### src/rtl/div_job_sequencer.sv
// Operand FIFO and job sequencer in front of the 10-bit sequential divider.
// Issues one (A, B) job at a time and holds each result (or timeout) in an output slot.
module div_job_sequencer #(
  parameter int unsigned DEPTH   = 4,
  parameter int unsigned TIMEOUT = 32,
  localparam int unsigned DW     = 10
) (
  input  logic          clk,
  input  logic          rst_n,
  input  logic          in_valid,
  output logic          in_ready,
  input  logic [DW-1:0] in_A,
  input  logic [DW-1:0] in_B,
  output logic          div_start,
  output logic [DW-1:0] div_A,
  output logic [DW-1:0] div_B,
  input  logic          div_done,
  input  logic [DW-1:0] div_q,
  input  logic          div_dvz,
  input  logic          div_ovf,
  output logic          res_valid,
  input  logic          res_ready,
  output logic [DW-1:0] res_q,
  output logic          res_dvz,
  output logic          res_ovf,
  output logic          res_tmo,
  output logic          busy
);

  localparam int unsigned AW = (DEPTH > 1) ? $clog2(DEPTH) : 1;
  localparam int unsigned CW = AW + 1;
  localparam int unsigned TW = $clog2(TIMEOUT) + 1;

  typedef enum logic [1:0] {
    S_IDLE  = 2'd0,
    S_ISSUE = 2'd1,
    S_WAIT  = 2'd2
  } state_t;

  typedef struct packed {
    logic [DW-1:0] a;
    logic [DW-1:0] b;
  } op_t;

  state_t        state;
  op_t           mem [DEPTH];
  logic [AW-1:0] wr_ptr;
  logic [AW-1:0] rd_ptr;
  logic [CW-1:0] count;
  logic [TW-1:0] wait_cnt;
  logic          push;
  logic          pop;
  logic          slot_free;
  logic          timeout_hit;

  assign in_ready    = (count != CW'(DEPTH));
  assign push        = in_valid && in_ready;
  assign pop         = (state == S_ISSUE);
  assign div_start   = (state == S_ISSUE);
  assign busy        = (state != S_IDLE) || (count != '0);
  assign slot_free   = !res_valid || res_ready;
  assign timeout_hit = (wait_cnt == TW'(TIMEOUT - 1));

  // Operand storage; contents need no reset since count gates every read.
  always_ff @(posedge clk) begin
    if (push) begin
      mem[wr_ptr] <= {in_A, in_B};
    end
  end

  always_ff @(posedge clk or negedge rst_n) begin
    if (!rst_n) begin
      state     <= S_IDLE;
      wr_ptr    <= '0;
      rd_ptr    <= '0;
      count     <= '0;
      wait_cnt  <= '0;
      div_A     <= '0;
      div_B     <= '0;
      res_valid <= 1'b0;
      res_q     <= '0;
      res_dvz   <= 1'b0;
      res_ovf   <= 1'b0;
      res_tmo   <= 1'b0;
    end else begin
      if (push) begin
        wr_ptr <= wr_ptr + AW'(1);
      end
      if (pop) begin
        rd_ptr <= rd_ptr + AW'(1);
      end
      case ({push, pop})
        2'b10:   count <= count + CW'(1);
        2'b01:   count <= count - CW'(1);
        default: count <= count;
      endcase

      // Consumer drain; a capture below in the same cycle overrides it.
      if (res_valid && res_ready) begin
        res_valid <= 1'b0;
      end

      case (state)
        S_IDLE: begin
          if ((count != '0) && slot_free) begin
            div_A <= mem[rd_ptr].a;
            div_B <= mem[rd_ptr].b;
            state <= S_ISSUE;
          end
        end
        S_ISSUE: begin
          wait_cnt <= '0;
          state    <= S_WAIT;
        end
        S_WAIT: begin
          wait_cnt <= wait_cnt + TW'(1);
          if (div_done) begin
            res_q     <= div_q;
            res_dvz   <= div_dvz;
            res_ovf   <= div_ovf;
            res_tmo   <= 1'b0;
            res_valid <= 1'b1;
            state     <= S_IDLE;
          end else if (timeout_hit) begin
            res_q     <= '0;
            res_dvz   <= 1'b0;
            res_ovf   <= 1'b0;
            res_tmo   <= 1'b1;
            res_valid <= 1'b1;
            state     <= S_IDLE;
          end
        end
        default: state <= S_IDLE;
      endcase
    end
  end

endmodule

### config.mk
export PLATFORM = asap7
export DESIGN_NAME = div_job_sequencer
export DESIGN_NICKNAME = d
export VERILOG_FILES = /design/src/rtl/div_job_sequencer.sv
export SDC_FILE = /design/constraint.sdc
export NUM_CORES = 1
export LEC_CHECK = 0
export ABC_AREA = 1
export BUFFER_PORTS_ARGS = -buffer_cell BUFx2_ASAP7_75t_R
export CAP_MARGIN = 20
export CORE_MARGIN = 1
export CORE_UTILIZATION = 50
export CORNER = BC
export CTS_BUF_LIST = BUFx4_ASAP7_75t_R BUFx8_ASAP7_75t_R
export CTS_CLUSTER_SIZE = 24
export DETAILED_ROUTE_END_ITERATION = 6
export GPL_ROUTABILITY_DRIVEN = 0
export PLACE_DENSITY = 0.72
export SETUP_SLACK_MARGIN = 20.0
export SYNTH_ARGS = -nofsm -noshare
export SYNTH_HDL_FRONTEND = slang
export SYNTH_SLANG_ARGS = --single-unit
### constraint.sdc
# times in ps, capacitances in fF
create_clock -name clk -period 470 [get_ports clk]
set_clock_uncertainty 10 [all_clocks]
set_input_delay 23.5 -clock clk [delete_from_list [all_inputs] [get_ports clk]]
set_output_delay 23.5 -clock clk [all_outputs]
set_load 5 [all_outputs]
* Word-level counts from Yosys, hierarchy flattened *
Memory sizes are Yosys's and may differ from the RTL's. A register that Yosys moved wholly into a read port is not among the register bits.
Cells that the tools add are included.

operators by class
  add/subtract/negate cells = 5
  equal/unequal tests = 8
  muxes and demuxes = 19
  reductions and logical operators = 16

operators by type and width
  kind                                                  number
  two-way mux 10 bit                                    2
  one-hot mux 6 bit (2 select lines)                    1
  two-way mux 1 bit                                     11
  nonzero test 2 bit                                    4
  adder 6 x 1 -> 6 bit (second input constant)          1
  equality test 6 x 5 -> 1 bit (second input constant)  1
  two-way mux 2 bit                                     3
  != test 3 bit (second input constant)                 2
  one-hot mux 2 bit (3 select lines)                    1
  one-hot mux 3 bit (2 select lines)                    1
  AND reduction 2 bit                                   3
  adder 2 x 1 -> 2 bit (second input constant)          2
  equality test 2 x 1 -> 1 bit (second input constant)  2
  equality test 2 bit (second input constant)           2
  adder 3 x 1 -> 3 bit (second input constant)          1
  logical AND 1 bit                                     3
  nonzero test 3 bit                                    1
  subtractor 3 x 1 -> 3 bit (second input constant)     1
  zero test 1 bit                                       2
  zero test 2 bit                                       1
  logical OR 1 bit                                      2
  != test 2 bit (second input constant)                 1

word-level totals
  register bits = 29
  memory bits (writable) = 80
  input bits = 37
  output and inout port bits = 37
  memories kept = 1

memory list
  name  words  bits a word  read ports  clocked after memory_dff  wr ports  line  text
  mem   4      20           1           1                         1         46    op_t mem [DEPTH];

* Logic depth before layout (Yosys ltp) *
Gate-level depths: netlist of run 1.

  depth in word-level cells = 5
  gate-level depth with buffers = 7

* Least setup slack after synthesis of run 1 *
No wires, ideal clock.

  kind = reg-to-reg
  from = reg count[0]
  to = mem mem[0][0] (netlist name)
  setup time = 14.2 ps
  data arrival time = 169.4 ps
  required time = 445.8 ps
  setup slack = 276.4 ps
  stages on the path, launching flop included = 8
  cell sequence = DFFASRHQNx1 -> NAND2x2 -> OAI21x1 -> NOR2x2 -> NAND2x2 -> BUFx12f -> NAND2x1 -> OAI21x1

on the way
  cells in the longest elaborated chain, start to end = 4

RTL lines
  element                                  line  text
  start, declared                          49    logic [CW-1:0] count;
  start signal, assigned                   93    2'b10: count <= count + CW'(1);
  start signal, assigned                   94    2'b01: count <= count - CW'(1);
  start signal, assigned                   95    default: count <= count;
  != test 3 bit                            56    assign in_ready = (count != CW'(DEPTH));
  logical AND 1 bit                        57    assign push = in_valid && in_ready;
  two-way mux 1 bit                        66    if (push) begin
  two-way mux 1 bit (not written as such)  67    mem[wr_ptr] <= {in_A, in_B};
  end, declared                            46

No other way between the ends.

* Worst setup path in the final report of run 1 *
  from = reg count[1]
  to = mem mem[3][8] (netlist name)

Same word-level chain as after synthesis.

==> metrics, run 1 <==
Max Slew Vio Count 0; Ys Warns 1; min cycle time layout slightly above 300 ps; root buffer cell BUFx4; largest net degree at the start of global routing between 40 and 50; Post-Syn Area per Cell about 0.14 µm²; Final Cycle Share between 60% and 70%; WS Path Type reg -> reg; Inserted Clock Buffers 17; Worst slew margin between 30% and 40%; WL final between 1500 and 2000 µm; H-Tree Depth 4; Filler Cell Count around 910; final antenna-violating net count 0; RSZ-0062 raised after global routing no; share of cells above drive strength 1 30.7%; worst-path fanout max 43; Worst-Skew Late Latency between 50 and 60 ps; CP Launch Type flop; Max IR drop VDD 0.00511 V; MaxCap Viol Count 0; Hold Vio Cnt, Final 0; Max Freq 3210 MHz; die width approximately 15 µm; vias in the first global route between 5000 and 6000; Critical Path RT 510 ps; Util after Layout between 60% and 70%; Pre-antenna DRT Iters 4; Leak Pwr 53.0 nW; setup slack on the worst flop-to-flop path between 150 and 200 ps; Setup WS pre-CTS roughly 160 ps; synth unique cells 26; CTS tree built; worst-case clock buffer depth 2; area grow syn2layout 19.9%; crit path capture type flop; CP arrival about 350 ps; Vias/cell approximately 6.2; slew at the pin closest to its max-slew limit between 200 and 250 ps; Diodes inserted 0; Area after DPL ~100 µm²; drc violations 0; clock transition at the registers of the reported paths 12 ps; endpoints failing setup 0; total global-route track usage under 10%; final worst slack ~160 ps; first-pass GRT wire length 2730 µm; full die area ~240 µm²; Die Span Y 15.4 µm; std cell rows just under 50; PD cells 22900 nW/µm²; Gate Count Post-Synth 666; total grt overflow 0; 1st-iter DRT viols roughly 130; post-route setup TNS 0 ps; final instance area roughly 110 µm²; core box area 177 µm²; DR WL/cell roughly 1.7 µm; min-delay worst type in -> reg; cts repair resizes 0; #FFs+latches synth ~130; Post-Syn Area between 90 and 100 µm²; initial core utilization about half; port bufs 73; DR vias slightly above 6000; outcome completed; Nets 900; I/O pins 74; # clock sinks about 130; post-synthesis sequential area ratio a little under half; dpl hpwl 1040 µm
## Yosys cell counts
cell type,number,area share [%]
INVx1,122,5.9
NAND2x2,9,1.5
OR2x2,1,0.097
OAI22x1,12,1.9
OR4x1,1,0.11
TIEHIx1,1,0.048
OA21x2,44,5.0
BUFx12f,2,0.58
AOI21x1,23,3.0
BUFx2,22,1.8
BUFx3,9,0.87
OA211x2,1,0.13
NOR2x2,2,0.32
AOI211x1,2,0.39
AO32x1,2,0.26
XOR2x2,7,1.2
INVx2,1,0.065
DFFASRHQNx1,49,21
OAI21x1,102,13
NAND2x1,69,6.7
AND2x2,3,0.29
AND3x1,2,0.19
NOR2x1,31,3.0
AO21x1,63,6.1
BUFx6f,6,0.97
DFFHQNx1,80,26
## what timing repair did
| item | in CTS | in global routing |
|---|---|---|
| hold buffers | 87 | 4 |
| setup buffers | 0 | 0 |
| endpoints found under the hold margin | 146 | 4 |
## flip-flops by register name (all words and copies together), names as in the netlist, 2 cells and up
signal    count
rd_ptr        2
res_q        10
div_B        10
mem          80
wait_cnt      6
state         2
wr_ptr        2
div_A        10
count         3
## logic make-up (layout without fill, tap and decap cells)
logic type	Yosys count	after routing	synth area share (%)
AO/OA/AOI/OAI	249	249	29.9
XOR/XNOR	7	7	1.24
buffers and inverters	162	324	10.2
flip-flops	129	129	46.4
other	1	49	0.0485
AND/OR/NAND/NOR	118	118	12.2
## metal layers
layer	share of wire (%)	up-vias	wire, µm	track usage, %
M4	8.0	52	129	2.38
M2	40	3287	645	20.2
M3	50	282	802	17.1
M7	0	-	0	0
M1	-	2463	-	-
M6	0	0	0	0
M5	2.6	0	42	2.59
## layout make-up
cell class / instances / area, µm² / area share (%)
multi-input combinational: 374 / 39.1 / 36.1
tie: 49 / 2.14 / 1.98
timing repair buffer: 169 / 12.6 / 11.6
tap: 98 / 2.86 / 2.64
clock inverter: 11 / 0.744 / 0.687
clock buffer: 21 / 3.53 / 3.26
inverter: 123 / 5.39 / 4.98
sequential: 129 / 41.9 / 38.7
## cells in the final DEF, fill, tap and decap left out
cell,instances
OAI22x1,12
AND2x2,3
DFFHQNx1,80
OAI21x1,102
AO32x1,2
XOR2x2,7
INVx3,5
AOI211x1,2
BUFx3,4
INVx1,122
NAND2x2,9
INVx4,1
AOI21x1,23
BUFx12f,1
BUFx8,19
OA21x2,44
TIEHIx1,49
AO21x1,63
NAND2x1,69
BUFx4,2
NOR2x2,2
OR4x1,1
OR2x2,1
INVx2,6
AND3x1,2
OA211x2,1
DFFASRHQNx1,49
BUFx2,164
NOR2x1,31
## critical path, cell delays in order, from the launching register on
cell         delay [ps]
DFFASRHQNx1          53
NAND2x2              14
OAI21x1              33
NOR2x2               55
NAND2x1             104
OAI21x1              14
## where the power goes
group	switching [W]	internal, W
combinational	0.000727	0.000511
sequential	0.000128	0.000752
clock	0.000159	0.000202
total	0.00101	0.00146
## worst paths after layout
kind	startpoint	cells past startpoint	to
min reg2reg	res_q[7]	1	res_q[7]
min in group asynchronous	rst_n	3	div_A[4]
min	in_B[7]	5	mem[0][7]
max	count[1]	5	mem[3][8]
max reg2reg	count[1]	5	mem[3][8]
max in group asynchronous	rst_n	4	wait_cnt[5]
## metrics by stage
stage / cells / power [W] / hold slack, ps
floorplan: 714 / 0.00197 / -3.40
global placement: 850 / 0.00210 / 27.2
detailed placement: 850 / 0.00212 / 27.5
CTS: 969 / 0.00249 / 0.169
global route: 974 / 0.00257 / 0.216
finish: 974 / 0.00248 / 2.65
No activity file was read; power rests on OpenSTA's default activity.
==> run 2: changes to the inputs <==
--- a/config.mk
+++ b/config.mk
@@ -15,7 +15,7 @@
 export CTS_CLUSTER_SIZE = 24
 export DETAILED_ROUTE_END_ITERATION = 6
 export GPL_ROUTABILITY_DRIVEN = 0
-export PLACE_DENSITY = 0.72
+export PLACE_DENSITY = 0.75
 export SETUP_SLACK_MARGIN = 20.0
 export SYNTH_ARGS = -nofsm -noshare
 export SYNTH_HDL_FRONTEND = slang
==> constraint.sdc (replaced) <==
# times in ps, capacitances in fF
create_clock -name clk -period 270 [get_ports clk]
set_clock_uncertainty 10 [all_clocks]
set_input_delay 13.5 -clock clk [delete_from_list [all_inputs] [get_ports clk]]
set_output_delay 13.5 -clock clk [all_outputs]
set_load 5 [all_outputs]
==> run 2 against run 1 <==
Effect of this change: the flow now finishes with violations (hold timing); die area stayed put; setup slack lost 130 ps; register-to-register slack got worse by 130 ps; non-clock buffer count rose by 78; combinational power increased by 86%; count of clock-buffer cells in the layout grew 2; via count is 6.3% higher; clock power up 73%; final area increased by 5.4%; largest cell class unchanged; highest routed layer unchanged.
==> metrics, run 2 (synthesis gave the netlist of run 1 again) <==
FF-to-FF path depth 6; routed length on M2 about 650 µm; WL final ~1700 µm; slew at the pin closest to its max-slew limit between 150 and 200 ps; Diodes inserted 0; dpl hpwl 1080 µm; min cycle time layout between 200 and 250 ps; worst-path fanout max 18; root buffer cell BUFx4; DR WL/cell approximately 1.6 µm; first-pass GRT wire length roughly 2900 µm; std cell rows 49; Pre-antenna DRT Iters 4; Leak Pwr 57.2 nW; CP arrival about 270 ps; FF+latch area 41.9 µm²; failing checks hold timing; Max IR drop VDD 0.0111 V; post-route setup TNS 0 ps; endpoints failing setup 0; port bufs 73; outcome finished, violations left; min-delay worst type in -> async; Worst slew margin between 40% and 50%; crit path capture type flop; initial core utilization a little over 50%; vias in the first global route approximately 6300; Vias/cell 6.15; Max Slew Vio Count 0; total global-route track usage approximately 9.1%; 1st-iter DRT viols approximately 130; Worst Setup SP wr_ptr[1]; share of cells above drive strength 1 36.4%; H-Tree Depth 4; Max Freq 4230 MHz; hold_ws -0.760 ps; area grow syn2layout 26.4%; routed wl M3 about 860 µm; RSZ-0062 raised after global routing no; full die area 238 µm²; cts repair resizes 0; WS Path Type reg -> reg; Crit Reg-Reg Startpoint wr_ptr[1]; worst-case clock buffer depth 2; die width about 15 µm; PD cells a little under 40000 nW/µm²; total grt overflow 0; drc violations 0; Crit Reg-Reg Endpoint mem[2][13]; I/O pins between 70 and 80; core box area approximately 180 µm²; Worst-Skew Late Latency ~57 ps; clock transition at the registers of the reported paths 12 ps; Die Span Y 15.4 µm; Util after Layout approximately 64%; most frequent cells in the layout BUFx2, INVx1, OAI21x1; largest reg by FF count mem; Filler Cell Count between 800 and 900; Final Cycle Share 87.5%; CP Launch Type flop; CTS tree built; Nets about 980; largest net degree at the start of global routing 50; max reg flops 80; DR vias 6465; CP Capture Point mem[2][13]; M4 WL between 100 and 150 µm; Hold Vio Cnt, Final 2; MaxCap Viol Count 0; Inserted Clock Buffers 17; most common cell after layout, fill and taps aside BUFx2; # clock sinks between 100 and 150; Critical Path RT around 310 ps; final antenna-violating net count 0; setup slack on the worst flop-to-flop path between 30 and 40 ps; area occupied by multi-input gates about 39 µm²
-- run 2: cell types whose count changed in the layout (fill, tap and decap cells not counted), sizes merged --
cell  change
INV       -3
BUF      +80
-- run 2: worst min-delay path by stage --
stage,start,endpoint,slack (ps),depth (start not counted)
finish,rst_n,wait_cnt[1],-0.8,3
global route,div_done,state[1],0.2,6
CTS,div_done,state[1],0.2,6
detailed placement,div_q[7],res_q[7],17,3
global placement,div_q[5],res_q[5],17,3
floorplan,rst_n,count[0],-13,0
-- run 2: area by class of cell --
type / instances / share of cell area [%]
tap: 98 / 2.50
tie: 49 / 1.88
timing repair buffer: 247 / 16.2
sequential: 129 / 36.7
clock buffer: 23 / 3.21
inverter: 123 / 4.73
clock inverter: 8 / 0.460
multi-input combinational: 374 / 34.3
-- run 2: routing by layer --
| metal | global-route usage, % | share of wire [%] | vias to the layer above |
|---|---|---|---|
| M1 | - | - | 2618 |
| M7 | 0 | 0 | - |
| M4 | 2.51 | 8.2 | 45 |
| M3 | 18.9 | 51 | 322 |
| M2 | 20.0 | 38 | 3480 |
| M6 | 0 | 0 | 0 |
| M5 | 2.74 | 2.5 | 0 |
-- run 2: critical path: stages (launching register included) --
cell	delay, ps
DFFASRHQNx1	76
INVx1	24
NAND2x2	43
BUFx6f	30
NAND2x1	12
OAI21x1	7
BUFx2	14
-- run 2: report_power, final --
group          leakage, nW  total, W  internal [W]  switching, W
Clock                 3.45  0.000625      0.000356      0.000268
Sequential            18.0   0.00151       0.00131      0.000196
Combinational         35.7   0.00231      0.000983       0.00133
-- run 2: stage by stage --
step	instances	cell area, µm²	setup WS [ps]	hold WS (ps)	total power (W)
after detailed placement	861	98.4	46.6	17.3	0.00368
after floorplan	714	92.4	76.4	-13.4	0.00343
final	1051	114	33.7	-0.760	0.00445
after CTS	1051	114	38.1	0.235	0.00445
after global routing	1051	114	27.8	0.165	0.00460
after global placement	861	98.4	51.5	17.3	0.00365
-- run 2: repair_timing --
item / CTS / global route
hold endpoints to repair: 147 / 0
setup buffers: 0 / 0
hold buffers: 159 / 0
